[config.mk]
export PLATFORM = ihp-sg13g2
export DESIGN_NAME = id_ex_stage
export DESIGN_NICKNAME = d
export VERILOG_FILES = /design/src/rtl/pipeline_pkg.sv /design/src/rtl/id_ex_stage_fwd_mux.sv /design/src/rtl/id_ex_stage.sv
export SDC_FILE = /design/constraint.sdc
export NUM_CORES = 1
export LEC_CHECK = 0
export BUFFER_PORTS_ARGS = -buffer_cell sg13g2_buf_1
export CORE_MARGIN = 20
export CORE_UTILIZATION = 40
export CTS_BUF_LIST = sg13g2_buf_8
export CTS_CLUSTER_DIAMETER = 50
export DETAILED_ROUTE_END_ITERATION = 8
export HOLD_SLACK_MARGIN = 0.15
export PLACE_DENSITY_LB_ADDON = 0.05
export SLEW_MARGIN = 10
export SYNTH_ARGS = -nofsm -noshare
export SYNTH_HDL_FRONTEND = slang
export SYNTH_SLANG_ARGS = --single-unit
[constraint.sdc]
create_clock -name Clk -period 1.7 [get_ports Clk]
set_input_delay 0.34 -clock Clk [delete_from_list [all_inputs] [get_ports Clk]]
set_output_delay 0.34 -clock Clk [all_outputs]
set_load 0.02 [all_outputs]
[src/rtl/pipeline_pkg.sv]
// Shared pipeline definitions: control-bundle layout, ID/EX FSM encoding,
// bubble constant and the register-match helper used by forwarding.
package pipeline_pkg;

    localparam int CTRL_W = 12;

    // Control bundle bit positions
    localparam int CTRL_REGWRITE = 0;
    localparam int CTRL_MEMREAD  = 1;
    localparam int CTRL_MEMWRITE = 2;
    localparam int CTRL_ALUOP_LO = 3;
    localparam int CTRL_ALUOP_HI = 6;

    typedef enum logic [1:0] {
        ST_RUN     = 2'd0,
        ST_LDSTALL = 2'd1,
        ST_HOLD    = 2'd2
    } stage_state_e;

    // A bubble carries no write or memory side effects; the whole bundle is cleared.
    localparam logic [CTRL_W-1:0] BUBBLE = {CTRL_W{1'b0}};

    // True when an enabled producer writes the source register; $0 never matches.
    function automatic logic reg_match(input logic       en,
                                       input logic [4:0] dst,
                                       input logic [4:0] src);
        return en && (dst == src) && (src != 5'd0);
    endfunction

endpackage

[src/rtl/id_ex_stage_fwd_mux.sv]
// Operand forwarding mux: picks the youngest producer of a source register,
// falling back to the register-file value.
module fwd_mux
    import pipeline_pkg::*;
(
    input  logic [4:0]  i_src,
    input  logic [31:0] i_rf_data,
    input  logic        i_ex_en,
    input  logic [4:0]  i_ex_reg,
    input  logic [31:0] i_ex_data,
    input  logic        i_mem_en,
    input  logic [4:0]  i_mem_reg,
    input  logic [31:0] i_mem_data,
    input  logic        i_wb_en,
    input  logic [4:0]  i_wb_reg,
    input  logic [31:0] i_wb_data,
    output logic [31:0] o_operand
);

    // Priority select: EX over MEM over WB over register file.
    always_comb begin
        o_operand = i_rf_data;
        if (reg_match(i_ex_en, i_ex_reg, i_src)) begin
            o_operand = i_ex_data;
        end else if (reg_match(i_mem_en, i_mem_reg, i_src)) begin
            o_operand = i_mem_data;
        end else if (reg_match(i_wb_en, i_wb_reg, i_src)) begin
            o_operand = i_wb_data;
        end else begin
            o_operand = i_rf_data;
        end
    end

endmodule

[src/rtl/id_ex_stage.sv]
// ID/EX pipeline register with operand forwarding, load-use interlock,
// downstream-stall hold, branch flush and a saturating stall-cycle counter.
module id_ex_stage
    import pipeline_pkg::*;
#(
    parameter int CTRL_W = pipeline_pkg::CTRL_W,
    parameter int CNT_W  = 16
)(
    input  logic              Clk,
    input  logic              Reset,
    input  logic              ID_Valid,
    input  logic [4:0]        ID_Rs,
    input  logic [4:0]        ID_Rt,
    input  logic              ID_UsesRs,
    input  logic              ID_UsesRt,
    input  logic [4:0]        ID_WriteReg,
    input  logic [31:0]       ID_Imm,
    input  logic [CTRL_W-1:0] ID_Ctrl,
    input  logic              ID_MemRead,
    input  logic [31:0]       ReadData1,
    input  logic [31:0]       ReadData2,
    input  logic [31:0]       EXR_Result,
    input  logic              MEM_RegWrite,
    input  logic [4:0]        MEM_WriteReg,
    input  logic [31:0]       MEM_Data,
    input  logic              WB_RegWrite,
    input  logic [4:0]        WB_WriteReg,
    input  logic [31:0]       WB_Data,
    input  logic              EX_Stall,
    input  logic              Flush,
    output logic              ID_Stall,
    output logic              EX_Valid,
    output logic              EX_RegWrite,
    output logic              EX_MemRead,
    output logic [4:0]        EX_Rs,
    output logic [4:0]        EX_Rt,
    output logic [4:0]        EX_WriteReg,
    output logic [31:0]       EX_Data1,
    output logic [31:0]       EX_Data2,
    output logic [31:0]       EX_Imm,
    output logic [CTRL_W-1:0] EX_Ctrl,
    output logic [CNT_W-1:0]  StallCount
);

    stage_state_e      r_state;
    stage_state_e      w_next_state;
    logic              r_flush_pend;
    logic              r_ex_valid, r_ex_regwrite, r_ex_memread;
    logic [4:0]        r_ex_rs, r_ex_rt, r_ex_wr;
    logic [31:0]       r_ex_d1, r_ex_d2, r_ex_imm;
    logic [CTRL_W-1:0] r_ex_ctrl;
    logic [CNT_W-1:0]  r_stall_cnt;

    logic        w_kill, w_load_use, w_ex_fwd_en;
    logic        w_id_stall, w_capture, w_bubble;
    logic [31:0] w_op1, w_op2;

    // A pending flush from a held cycle kills the next captured instruction.
    assign w_kill      = Flush | r_flush_pend;
    // A load in EX cannot forward; only ALU results are taken from EX.
    assign w_ex_fwd_en = r_ex_valid & r_ex_regwrite & ~r_ex_memread;
    assign w_load_use  = ID_Valid & r_ex_valid & r_ex_memread & (r_ex_wr != 5'd0) &
                         ((ID_UsesRs & (ID_Rs == r_ex_wr)) | (ID_UsesRt & (ID_Rt == r_ex_wr)));

    fwd_mux u_fwd_rs (
        .i_src(ID_Rs), .i_rf_data(ReadData1),
        .i_ex_en(w_ex_fwd_en), .i_ex_reg(r_ex_wr), .i_ex_data(EXR_Result),
        .i_mem_en(MEM_RegWrite), .i_mem_reg(MEM_WriteReg), .i_mem_data(MEM_Data),
        .i_wb_en(WB_RegWrite), .i_wb_reg(WB_WriteReg), .i_wb_data(WB_Data),
        .o_operand(w_op1)
    );

    fwd_mux u_fwd_rt (
        .i_src(ID_Rt), .i_rf_data(ReadData2),
        .i_ex_en(w_ex_fwd_en), .i_ex_reg(r_ex_wr), .i_ex_data(EXR_Result),
        .i_mem_en(MEM_RegWrite), .i_mem_reg(MEM_WriteReg), .i_mem_data(MEM_Data),
        .i_wb_en(WB_RegWrite), .i_wb_reg(WB_WriteReg), .i_wb_data(WB_Data),
        .o_operand(w_op2)
    );

    // FSM state register.
    always_ff @(posedge Clk) begin
        if (Reset) begin
            r_state <= ST_RUN;
        end else begin
            r_state <= w_next_state;
        end
    end

    // FSM next-state logic; a downstream stall takes precedence over everything else.
    always_comb begin
        w_next_state = ST_RUN;
        case (r_state)
            ST_RUN: begin
                if (EX_Stall) begin
                    w_next_state = ST_HOLD;
                end else if (w_load_use && !w_kill) begin
                    w_next_state = ST_LDSTALL;
                end else begin
                    w_next_state = ST_RUN;
                end
            end
            ST_LDSTALL: begin
                if (EX_Stall) begin
                    w_next_state = ST_HOLD;
                end else begin
                    w_next_state = ST_RUN;
                end
            end
            ST_HOLD: begin
                if (EX_Stall) begin
                    w_next_state = ST_HOLD;
                end else begin
                    w_next_state = ST_RUN;
                end
            end
            default: w_next_state = ST_RUN;
        endcase
    end

    // FSM outputs: upstream stall, capture of ID, or bubble insertion.
    always_comb begin
        w_id_stall = 1'b0;
        w_capture  = 1'b0;
        w_bubble   = 1'b0;
        case (r_state)
            ST_RUN: begin
                if (EX_Stall) begin
                    w_id_stall = 1'b1;
                end else if (w_load_use && !w_kill) begin
                    w_id_stall = 1'b1;
                    w_bubble   = 1'b1;
                end else begin
                    w_capture  = 1'b1;
                end
            end
            ST_LDSTALL: begin
                if (EX_Stall) begin
                    w_id_stall = 1'b1;
                end else begin
                    w_capture  = 1'b1;
                end
            end
            ST_HOLD: begin
                w_id_stall = 1'b1;
            end
            default: begin
                w_id_stall = 1'b0;
            end
        endcase
    end

    // ID/EX payload register: bubble, capture (killed or real) or hold.
    always_ff @(posedge Clk) begin
        if (Reset || w_bubble || (w_capture && !(ID_Valid && !w_kill))) begin
            r_ex_valid    <= 1'b0;
            r_ex_regwrite <= 1'b0;
            r_ex_memread  <= 1'b0;
            r_ex_rs       <= 5'd0;
            r_ex_rt       <= 5'd0;
            r_ex_wr       <= 5'd0;
            r_ex_d1       <= 32'd0;
            r_ex_d2       <= 32'd0;
            r_ex_imm      <= 32'd0;
            r_ex_ctrl     <= BUBBLE;
        end else if (w_capture) begin
            r_ex_valid    <= 1'b1;
            r_ex_regwrite <= ID_Ctrl[CTRL_REGWRITE];
            r_ex_memread  <= ID_MemRead;
            r_ex_rs       <= ID_Rs;
            r_ex_rt       <= ID_Rt;
            r_ex_wr       <= ID_WriteReg;
            r_ex_d1       <= w_op1;
            r_ex_d2       <= w_op2;
            r_ex_imm      <= ID_Imm;
            r_ex_ctrl     <= ID_Ctrl;
        end else begin
            r_ex_valid    <= r_ex_valid;
        end
    end

    // Remember a flush that arrives while ID is held so the held instruction dies later.
    always_ff @(posedge Clk) begin
        if (Reset) begin
            r_flush_pend <= 1'b0;
        end else if (Flush && (EX_Stall || (r_state == ST_HOLD))) begin
            r_flush_pend <= 1'b1;
        end else if (w_capture) begin
            r_flush_pend <= 1'b0;
        end else begin
            r_flush_pend <= r_flush_pend;
        end
    end

    // Saturating count of cycles in which ID is stalled.
    always_ff @(posedge Clk) begin
        if (Reset) begin
            r_stall_cnt <= {CNT_W{1'b0}};
        end else if (w_id_stall && (r_stall_cnt != {CNT_W{1'b1}})) begin
            r_stall_cnt <= r_stall_cnt + {{(CNT_W-1){1'b0}}, 1'b1};
        end else begin
            r_stall_cnt <= r_stall_cnt;
        end
    end

    assign ID_Stall    = w_id_stall;
    assign EX_Valid    = r_ex_valid;
    assign EX_RegWrite = r_ex_regwrite;
    assign EX_MemRead  = r_ex_memread;
    assign EX_Rs       = r_ex_rs;
    assign EX_Rt       = r_ex_rt;
    assign EX_WriteReg = r_ex_wr;
    assign EX_Data1    = r_ex_d1;
    assign EX_Data2    = r_ex_d2;
    assign EX_Imm      = r_ex_imm;
    assign EX_Ctrl     = r_ex_ctrl;
    assign StallCount  = r_stall_cnt;

endmodule

[ihp-sg13g2_excerpts/config.mk]
# Excerpt of ihp-sg13g2/config.mk
# A value set with ?= is a default, which the design's own settings replace.
export DONT_USE_CELLS += \
sg13g2_lgcp_1 \
sg13g2_sighold \
sg13g2_slgcp_1 \
sg13g2_dfrbp_2
export IO_PLACER_V ?= Metal2
export IO_PLACER_H ?= Metal3
export CORE_MARGIN ?= 17.5
export PLACE_DENSITY ?= 0.65
export MIN_ROUTING_LAYER    ?= Metal2
export MAX_ROUTING_LAYER    ?= Metal5
[ihp-sg13g2_excerpts/tech.lef]
# Excerpt of ihp-sg13g2/lef/sg13g2_tech.lef
LAYER Metal2
  TYPE ROUTING ;
  DIRECTION VERTICAL ;
  PITCH 0.48 ;
  WIDTH 0.20 ;
END Metal2
LAYER Metal3
  TYPE ROUTING ;
  DIRECTION HORIZONTAL ;
  PITCH 0.42 ;
  WIDTH 0.20 ;
END Metal3
LAYER Metal4
  TYPE ROUTING ;
  DIRECTION VERTICAL ;
  PITCH 0.48 ;
  WIDTH 0.20 ;
END Metal4
LAYER Metal5
  TYPE ROUTING ;
  DIRECTION HORIZONTAL ;
  PITCH 0.42 ;
  WIDTH 0.20 ;
END Metal5
# Excerpt of ihp-sg13g2/lef/sg13g2_stdcell.lef
SITE CoreSite
  CLASS CORE ;
  SIZE 0.48 BY 3.78 ;
END CoreSite
[ihp-sg13g2_excerpts/setRC.tcl]
# Excerpt of ihp-sg13g2/setRC.tcl
# Resistance in kohm and capacitance in pF, per um of wire. Final timing uses extracted values instead.
set_layer_rc -layer Metal2 -resistance 2.53519E-03 -capacitance 1.69121E-04
set_layer_rc -layer Metal3 -resistance 1.54329E-03 -capacitance 1.82832E-04
set_layer_rc -layer Metal4 -resistance 6.31424E-04 -capacitance 1.66454E-04
set_layer_rc -layer Metal5 -resistance 6.84051E-04 -capacitance 8.57431E-05
set_wire_rc -signal -resistance 2.07259E-03 -capacitance 1.73072E-04
set_wire_rc -clock -resistance 2.48603E-03 -capacitance 1.44812E-04
[ihp-sg13g2_excerpts/cells.lib]
/* Excerpt of the cell library that the flow read, with its values unchanged. It holds, for a
   selection of cell families, the type with the most instances after synthesis of the first run.
   Some cells of the worst setup path after synthesis of the first run are included. Delay tables
   are given for some arcs of that path, cut to the rows and columns near its slews and loads. Where
   several tables fit an arc's edges, the slowest sets its delay; tables that set no delay on this
   path are left out. Further tables are examples, with their first few index points only. Other
   cells, attributes and tables are omitted. */
/* ihp-sg13g2/lib/sg13g2_stdcell_typ_1p20V_25C.lib */
library (sg13g2_stdcell_typ_1p20V_25C) {
  delay_model : table_lookup;
  capacitive_load_unit (1,pf);
  leakage_power_unit : "1pW";
  time_unit : "1ns";
  voltage_unit : "1V";
  nom_temperature : 25;
  nom_voltage : 1.2;
  operating_conditions (sg13g2_stdcell_typ_1p20V_25C) {
    process : 1;
    temperature : 25;
    voltage : 1.2;
  }
  power_lut_template (POWER_7x7ds1) {
    variable_1 : input_transition_time;
    variable_2 : total_output_net_capacitance;
  }
  lu_table_template (TIMING_DELAY_7x7ds1) {
    variable_1 : input_net_transition;
    variable_2 : total_output_net_capacitance;
  }
  power_lut_template (passive_POWER_7x1ds1) {
    variable_1 : input_transition_time;
  }
  cell (sg13g2_a21oi_1) {
    area : 9.072;
    cell_leakage_power : 114.477;
    pin (Y) {
      direction : "output";
      function : "!((A1*A2)+B1)";
      internal_power () {
        related_pin : "B1";
        rise_power (POWER_7x7ds1) {
          index_1 ("0.0186, 0.0966");
          index_2 ("0.001, 0.0234, 0.039");
          values ( \
            "0.00220478, 0.00264468, 0.0026041", \
            "0.00214634, 0.00240001, 0.00244723" \
          );
        }
      }
    }
    pin (A1) {
      direction : "input";
      capacitance : 0.00301392;
    }
    pin (A2) {
      direction : "input";
      capacitance : 0.00304949;
    }
    pin (B1) {
      direction : "input";
      capacitance : 0.00287829;
    }
  }
  cell (sg13g2_a22oi_1) {
    area : 10.8486;
    pin (Y) {
      direction : "output";
      function : "!((A1*A2)+(B1*B2))";
      timing () {
        related_pin : "A1";
        timing_sense : negative_unate;
        timing_type : combinational;
        when : "(A2 * B1)";
        cell_fall (TIMING_DELAY_7x7ds1) {
          index_1 ("0.0186, 0.0966");
          index_2 ("0.001, 0.0234");
          values ( \
            "0.0444888, 0.13967", \
            "0.0760862, 0.181709" \
          );
        }
      }
    }
    pin (A1) {
      direction : "input";
      capacitance : 0.00310361;
    }
    pin (A2) {
      direction : "input";
      capacitance : 0.00309569;
    }
    pin (B1) {
      direction : "input";
      capacitance : 0.00303787;
    }
    pin (B2) {
      direction : "input";
      capacitance : 0.00301539;
    }
  }
  cell (sg13g2_buf_8) {
    area : 23.5872;
    pin (X) {
      direction : "output";
      function : "A";
      timing () {
        related_pin : "A";
        timing_sense : positive_unate;
        timing_type : combinational;
        cell_rise (TIMING_DELAY_7x7ds1) {
          index_1 ("0.0186, 0.0966");
          index_2 ("0.001, 0.1872");
          values ( \
            "0.0558704, 0.128711", \
            "0.0936785, 0.167695" \
          );
        }
      }
    }
    pin (A) {
      direction : "input";
      capacitance : 0.00856578;
    }
  }
  cell (sg13g2_dfrbpq_1) {
    area : 48.9888;
    cell_leakage_power : 510.516;
    pin (Q) {
      direction : "output";
      function : "IQ";
    }
    pin (CLK) {
      direction : "input";
      capacitance : 0.00276968;
      internal_power () {
        rise_power (passive_POWER_7x1ds1) {
          index_1 ("0.0186, 0.0966");
          values ( \
            "0.0110468, 0.0106605" \
          );
        }
      }
    }
    pin (D) {
      direction : "input";
      capacitance : 0.00141962;
    }
    pin (RESET_B) {
      direction : "input";
      capacitance : 0.00508666;
    }
    ff (IQ,IQN) {
      clear : "RESET_B'";
      clocked_on : "CLK";
      next_state : "D";
    }
  }
  cell (sg13g2_inv_1) {
    area : 5.4432;
    cell_leakage_power : 63.0032;
    pin (Y) {
      direction : "output";
      function : "!(A)";
    }
    pin (A) {
      direction : "input";
      capacitance : 0.00286745;
    }
  }
  cell (sg13g2_nand3_1) {
    area : 9.072;
    cell_leakage_power : 87.1848;
    pin (Y) {
      direction : "output";
      function : "!(A*B*C)";
    }
    pin (A) {
      direction : "input";
      capacitance : 0.00287977;
    }
    pin (B) {
      direction : "input";
      capacitance : 0.00300949;
    }
    pin (C) {
      direction : "input";
      capacitance : 0.00297917;
    }
  }
  cell (sg13g2_nor2b_1) {
    area : 9.072;
    cell_leakage_power : 130.258;
    pin (Y) {
      direction : "output";
      function : "!(A+!B_N)";
    }
    pin (A) {
      direction : "input";
      capacitance : 0.00292348;
    }
    pin (B_N) {
      direction : "input";
      capacitance : 0.00226593;
    }
  }
  cell (sg13g2_nor3_2) {
    area : 16.3296;
    pin (Y) {
      direction : "output";
      function : "!(A+B+C)";
      timing () {
        related_pin : "B";
        timing_sense : negative_unate;
        timing_type : combinational;
        cell_rise (TIMING_DELAY_7x7ds1) {
          index_1 ("0.0186, 0.0966, 0.174");
          index_2 ("0.001, 0.0468");
          values ( \
            "0.0646975, 0.269395", \
            "0.0892436, 0.298488", \
            "0.103805, 0.324675" \
          );
        }
      }
    }
    pin (A) {
      direction : "input";
      capacitance : 0.00575969;
    }
    pin (B) {
      direction : "input";
      capacitance : 0.0057518;
    }
    pin (C) {
      direction : "input";
      capacitance : 0.00557185;
    }
  }
  cell (sg13g2_xor2_1) {
    area : 14.5152;
    pin (X) {
      direction : "output";
      function : "(A^B)";
      timing () {
        related_pin : "B";
        timing_sense : positive_unate;
        timing_type : combinational;
        when : "!A";
        cell_fall (TIMING_DELAY_7x7ds1) {
          index_1 ("0.0186, 0.0966");
          index_2 ("0.001, 0.0234");
          values ( \
            "0.0809645, 0.141876", \
            "0.112178, 0.174534" \
          );
        }
      }
    }
    pin (A) {
      direction : "input";
      capacitance : 0.00574527;
    }
    pin (B) {
      direction : "input";
      capacitance : 0.00513561;
    }
  }
}
### Use of the excerpt's cells after synthesis of the first run

Instances and area:

| cell | count | area (sq um) |
|---|---|---|
| dfrbpq_1 | 144 | 7054.4 |
| inv_1 | 108 | 587.9 |
| a21oi_1 | 106 | 961.6 |
| nor2b_1 | 102 | 925.3 |
| nand3_1 | 79 | 716.7 |
| xor2_1 | 19 | 275.8 |
| buf_8 | 7 | 165.1 |
| nor3_2 | 4 | 65.3 |
| a22oi_1 | 1 | 10.8 |
| types not in the excerpt (21) | 485 | 5806.1 |
| all cells | 1055 | 16569.1 |

### Cell delays on the worst setup path before layout of the first run

Ideal clock, no wire load.

| launch | value |
|---|---|
| path type | in2out |
| input arrival | 0.3400 ns |

Arcs:

| cell | timing arc | edges | slew at the input (ns) | fanout | load capacitance (pF) | cell delay (ns) |
|---|---|---|---|---|---|---|
| buf_4 | A to X | fall to fall | 0.0000 | 5 | 0.0218 | 0.0679 |
| xor2_1 | B to X | fall to fall | 0.0310 | 1 | 0.0058 | 0.0989 |
| nor3_2 | B to Y | fall to rise | 0.0692 | 2 | 0.0054 | 0.1007 |
| a22oi_1 | A1 to Y | rise to fall | 0.0778 | 4 | 0.0114 | 0.1163 |
| o21ai_1 | A2 to Y | fall to rise | 0.0975 | 1 | 0.0039 | 0.1091 |
| buf_4 | A to X | rise to rise | 0.0894 | 6 | 0.0232 | 0.1271 |
| buf_8 | A to X | rise to rise | 0.0428 | 10 | 0.0380 | 0.0821 |
| buf_8 | A to X | rise to rise | 0.0332 | 10 | 0.0310 | 0.0747 |
| buf_2 | A to X | rise to rise | 0.0295 | 10 | 0.0301 | 0.1059 |
| and2_1 | B to X | rise to rise | 0.0718 | 1 | 0.0200 | 0.1508 |

| at the end point | value |
|---|---|
| arrival time | 1.3736 ns |
| required time | 1.3600 ns |
| slack | -0.0136 ns |

==> impl_metrics.py, run 1 <==
metrics = {
    "run_status": {
        "status": "finished, violations left",
        "violations": "max-fanout violations",
    },
    "floorplan": {
        "die_h_microns": 244,
        "core_sq_mm": 0.0407,
        "initial_utilization_pct": 40.7,
        "rows": 53,
        "dieArea_sq_mm": 0.0593,
        "die_w_microns": 244,
        "ioPinCount": 382,
        "taps": 0,
    },
    "clock_network": {
        "clock_latency_ps": 310,
        "cts-htree-levels": 5,
        "cts_tree": "built",
        "cts_root_buf": "buf_8",
        "ctsLongestPathBuffers": 3,
        "clkSlewWorstSetupHoldPaths_ps": 30,
        "clkSinkCount": 144,
        "cts_buffers": 49,
    },
    "detailed_routing": {
        "routedWlPerCell_microns": 28.8,
        "routed-via-count": 9484,
        "drt_iter0_markers": 445,
        "drt-pass1-iter-count": 4,
        "drc": 0,
        "final_antenna_net_count": 0,
        "routed_wl_mm": 50.5,
        "drt-vias-per-instance": 5.40,
    },
    "logic_synthesis": {
        "ys_warn_count": 1,
        "synth_compound_area_share_pct": 17.6,
        "avgSynthCellArea_sq_um": 15.7,
        "synth_comb_area_leader": "simple AND/OR/NAND/NOR gates",
        "syn_area_sq_mm": 0.0166,
        "ys_types": 30,
        "synth_top_flop_cell": "dfrbpq_1",
        "ys_ff_latch": 144,
        "muxShareOfSynthArea_pct": 7.56,
        "synthesis.instances": 1055,
        "synth-simple-area-share_pct": 19.7,
        "synth_xor_area_share_pct": 2.37,
        "ys_seq_area_share_pct": 42.6,
    },
    "sta": {
        "max-slew-margin-rel_pct": 87.6,
        "finalSetupViolations": 0,
        "holdWs_ps": 220,
        "drv_fanout": 1,
        "fin_crit_ps": 1670,
        "fin_crit_sh_pct": 98.2,
        "tightest_slew_ps": 312,
        "hold_viol": 0,
        "fmax_ghz": 0.599,
        "rsz0062_at_grt": "true",
        "finClkSkew_ps": 18.2,
        "final_max_slew_viol_count": 0,
    },
    "finish": {
        "layout_commonest_cell": "buf_1",
        "layout_common_cells": "buf_1 (490), tiehi (144), dfrbpq_1 (139)",
        "fill_cells": 2369,
        "final_layout_size_suffix_gt1_share_pct": 9.69,
        "nNetsFinal": 1980,
        "stdcell_count": 1755,
        "n_antenna_cell": 0,
        "area_growth_syn_to_layout_pct": 40.0,
    },
    "global_routing": {
        "grt_pass1_vias": 9977,
        "antenna_found_initial": 0,
        "grt_remaining_overflow": 0,
        "grt.total_usage_pct": 11.2,
        "grt_pass1_wl_mm": 73.9,
        "grt_max_degree": 17,
    },
    "setup_path": {
        "cp_max_fo": 4,
        "crit_arrival_ps": 1330,
        "reg2reg_depth": 10,
        "crit_type": "reg -> out",
        "slowest_delay_ps": 200,
        "r2r_slack_ps": 110,
        "r2r-start": "EX_WriteReg[3]$_SDFFE_PP0P_",
        "start_kind": "flop",
        "required_ps": 1360,
        "cp_slowest_cell": "dfrbpq_2",
        "worstPathCellList": "xor2_1 > nor3_2 > a22oi_1 > o21ai_1 > buf_4 > and2_2 > buf_8",
        "timing.rr.end": "EX_Data2[7]$_SDFFE_PP0P_",
        "critPathCaptureType": "primary output",
    },
    "hold_path": {
        "hold_depth": 2,
        "min_from": "EX_Stall",
        "hold_class": "in -> reg",
        "min_to": "r_state[0]$_SDFF_PP0_",
    },
    "power_and_ir_drop": {
        "irDropWorstVdd_mv": 5.26,
        "fin_total_pwr_uw": 9410,
        "leakage_uw": 1.21,
        "p_per_area_mw_per_mm2": 406,
    },
    "placed_design": {
        "gp_congestion": 0.597,
        "placement.io_buffers": 381,
        "place_inst": 1682,
        "hpwl_mm": 42.2,
    },
    "flow_run": {
        "max_cap_violations": 0,
    },
}
[sequential cells by signal (all words and copies together), names as in the netlist]
register and count:
EX_Data1 32, EX_Data2 32, EX_Imm 32, StallCount 16, EX_Ctrl 12, EX_Rs 5
EX_Rt 5, EX_WriteReg 5, r_state 2, EX_MemRead 1, EX_Valid 1, r_flush_pend 1
[logic make-up (layout without fill, tap and decap cells)]
family,after synthesis,count (layout)
AOI/OAI and AO/OA,247,247
muxes,69,69
and+or+nand+nor,352,352
xor gates and xnor gates,27,27
DFF,144,144
other,1,144
buffers and inverters,215,772
[synthesized netlist by cell type, types with 17 or more instances]
master	count	area, sq um
a221oi_1	101	1470
dfrbpq_1	144	7050
nand2b_1	34	308
and2_1	40	363
nor3_1	36	327
nor2_1	17	123
mux2_1	69	1250
inv_1	108	588
a21o_1	36	457
a21oi_1	106	962
buf_1	39	283
xor2_1	19	276
buf_2	46	417
nor2b_1	102	925
nand3_1	79	717
[how the worst max path moves through the flow]
stage / startpoint / endpoint / cells past startpoint
3_3_place_gp: ID_Rs[3] / EX_Data1[11]$_SDFFE_PP0P_ / 10
4_1_cts: EX_WriteReg[2]$_SDFFE_PP0P_ / ID_Stall / 7
5_1_grt: EX_WriteReg[2]$_SDFFE_PP0P_ / ID_Stall / 7
2_1_floorplan: ID_Rt[2] / ID_Stall / 10
3_5_place_dp: ID_Rs[3] / EX_Data1[11]$_SDFFE_PP0P_ / 10
6_report: EX_WriteReg[3]$_SDFFE_PP0P_ / ID_Stall / 7
[stage by stage]
step                      setup WS [ps]  setup TNS (ps)  utilization (%)  area, sq um
final                              30.8               0             57.0        23200
after global routing              -98.9            -121             57.0        23200
after CTS                         -37.3           -37.3             56.9        23100
after detailed placement           -151           -9570             53.7        21800
after global placement             -148           -7680             53.7        21800
after floorplan                    11.4               0                -        17600
[worst max-delay path, delay by kind of cell, from the launching register on]
family / cells / cell delay (ps)
XOR/XNOR: 1 / 110
flip-flops: 1 / 200
AO/OA/AOI/OAI: 2 / 270
buffers and inverters: 2 / 210
AND/OR/NAND/NOR: 2 / 240
[metal layers]
metal   vias to the layer above  track usage (%)  wire length, microns
Metal1                     5062                -                     -
Metal2                     4205             25.9                 24700
Metal3                      217             19.0                 24100
Metal4                        0            0.349                  1720
Metal5                        -                0                     0
[report_power, final]
part / internal, uW / switching (uW) / total (uW)
Combinational: 578 / 650 / 1230
Sequential: 4800 / 64.4 / 4860
Clock: 2140 / 1190 / 3320
Total: 7510 / 1900 / 9410
[cell type report]
class	count	area [sq um]	share of cell area, %
tie	144	1050	4.51
multi-input combinational	695	7850	33.8
clock inverter	16	87.1	0.375
clock buffer	49	1160	4.98
timing repair buffer	599	5410	23.3
inverter	108	588	2.53
sequential	144	7060	30.5
[repair_timing]
action	4_1_cts	5_1_grt
hold buffers	0	0
resized for setup	8	4
pin swaps	5	4
setup endpoints to repair	1	25
setup buffers	2	6
hold endpoints to repair	0	0
No activity file was read; power rests on OpenSTA's default activity.
==> inputs of run 2 (changes only) <==
==> constraint.sdc (replaced) <==
create_clock -name Clk -period 1.7 [get_ports Clk]
set_input_delay 0.085 -clock Clk [delete_from_list [all_inputs] [get_ports Clk]]
set_output_delay 0.085 -clock Clk [all_outputs]
set_load 0.02 [all_outputs]
==> run 2 against run 1 <==
Against the previous run: worst hold slack got worse by 42 ps; critical path type is now in -> out; wire length increased by 3.5%; register-to-register slack better by 30 ps; largest cell class unchanged; cell area up 6.9%; via count grew 7.1%; the run still ends with max-fanout violations unresolved; critical endpoint unchanged; global-route usage is 0.41 points higher; maximum frequency grew 4.0%; clock skew fell by 13 ps.
==> impl_metrics.py, run 2 (synthesis results as in run 1) <==
metrics = {
    "finish": {
        "area_growth_syn_to_layout_pct": 49.6,
        "layout_common_cells": "buf_1 (507), dlygate4sd3_1 (151), tiehi (144)",
        "n_antenna_cell": 0,
        "final_layout_size_suffix_gt1_share_pct": 6.81,
        "multiInputGateArea_sq_mm": 0.00786,
        "design_area_sq_mm": 0.0248,
        "fill_cells": 2217,
        "regArea_sq_mm": 0.00706,
        "nNetsFinal": 2104,
        "layout_commonest_cell": "buf_1",
    },
    "floorplan": {
        "rows": 53,
        "die_h_microns": 244,
        "ioPinCount": 382,
        "die_w_microns": 244,
        "taps": 0,
        "dieArea_sq_mm": 0.0593,
        "initial_utilization_pct": 40.7,
        "core_sq_mm": 0.0407,
    },
    "sta": {
        "tns_ps": 0,
        "fmax_ghz": 0.623,
        "final_max_slew_viol_count": 0,
        "finalSetupViolations": 0,
        "drv_fanout": 1,
        "tightest_slew_ps": 295,
        "worst_slack_ps": 95.6,
        "finClkSkew_ps": 4.94,
        "hold_viol": 0,
        "rsz0062_at_grt": "false",
        "fin_crit_ps": 1600,
        "fin_crit_sh_pct": 94.4,
        "max-slew-margin-rel_pct": 88.2,
    },
    "power_and_ir_drop": {
        "leakage_uw": 1.15,
        "p_per_area_mw_per_mm2": 384,
        "irDropWorstVdd_mv": 8.40,
    },
    "detailed_routing": {
        "routedWlPerCell_microns": 27.8,
        "drt_iter0_markers": 632,
        "drt-vias-per-instance": 5.41,
        "drc": 0,
        "drt-pass1-iter-count": 5,
        "routed_wl_mm": 52.3,
        "final_antenna_net_count": 0,
        "routed-via-count": 10200,
    },
    "clock_network": {
        "clkSlewWorstSetupHoldPaths_ps": 30,
        "cts_root_buf": "buf_8",
        "cts_buffers": 49,
        "clock_latency_ps": 300,
        "clkSinkCount": 144,
        "cts-htree-levels": 5,
        "cts_tree": "built",
        "ctsLongestPathBuffers": 3,
    },
    "placed_design": {
        "gp_congestion": 0.605,
        "pre_cts_slack_ps": -19.5,
        "hpwl_mm": 41.6,
        "placement.io_buffers": 381,
        "dpl_cell_area_sq_mm": 0.0209,
    },
    "hold_path": {
        "hold_class": "in -> reg",
        "min_from": "WB_Data[18]",
        "hold_depth": 5,
    },
    "setup_path": {
        "crit_type": "in -> out",
        "critPathLaunch": "ID_Rs[0]",
        "cp_max_fo": 8,
        "crit_arrival_ps": 1520,
        "critPathCaptureType": "primary output",
        "r2r-start": "EX_Valid$_SDFFE_PP0P_",
        "reg2reg_depth": 9,
        "start_kind": "primary input",
        "required_ps": 1620,
    },
    "flow_run": {
        "max_cap_violations": 0,
    },
    "global_routing": {
        "grt_max_degree": 17,
        "grt.total_usage_pct": 11.6,
        "grt_remaining_overflow": 0,
        "grt_pass1_wl_mm": 77.4,
        "grt_pass1_vias": 11000,
        "antenna_found_initial": 0,
    },
    "run_status": {
        "status": "finished, violations left",
        "violations": "max-fanout violations",
    },
}
==> run 2: repair_timing <==
action,4_1_cts,5_1_grt
hold buffers,152,0
gates cloned,0,0
setup endpoints to repair,17,108
setup buffers,3,8
pin swaps,2,6
hold endpoints to repair,119,0
resized for setup,2,14
==> run 2: worst paths after layout <==
| path | endpoint | slack [ps] |
|---|---|---|
| worst max-delay path | ID_Stall | 100 |
| worst min-delay path | EX_Data2[18]$_SDFFE_PP0P_ | 180 |
| worst max register to register | EX_Data1[28]$_SDFFE_PP0P_ | 140 |
| worst min register to register | EX_Rt[4]$_SDFFE_PP0P_ | 300 |
==> run 2: routing by layer <==
layer | part of all wire (%) | GRT usage, % | vias up | routed length, microns
Metal1 | - | - | 5294 | -
Metal2 | 50 | 27.1 | 4649 | 26200
Metal3 | 47 | 19.5 | 215 | 24500
Metal4 | 3.0 | 0.505 | 0 | 1590
Metal5 | 0 | 0 | - | 0
==> run 2: stage by stage <==
step           cells  hold slack (ps)  utilization (%)  total power (uW)
2_1_floorplan   1198              146                -              5590
6_report        1879              179             60.9              9530
4_1_cts         1873              155             60.7              9560
3_5_place_dp    1653              275             51.5              6040
3_3_place_gp    1653              275             51.5              6030
5_1_grt         1879              178             60.9              9910
==> run 2: area by class of cell <==
type	count	area share [%]
tie cells	144	4.22
repair buffers	723	28.2
inverters	108	2.37
multi-input cells	695	31.7
clock buffers	49	4.66
flip-flops and latches	144	28.5
clock inverters	16	0.351
==> run 2: where the power goes <==
group	internal (uW)	switching [uW]	total, uW
combinational	703	676	1380
sequential	4800	69.0	4870
clock	2140	1140	3280
total	7640	1890	9530
==> run 2: critical path, cell delays in order <==
cell	delay, ps
dlygate4sd3_1	450
xnor2_1	140
and3_1	150
a22oi_1	80
o21ai_1	130
buf_4	140
buf_2	120
and2_1	110
buf_2	110
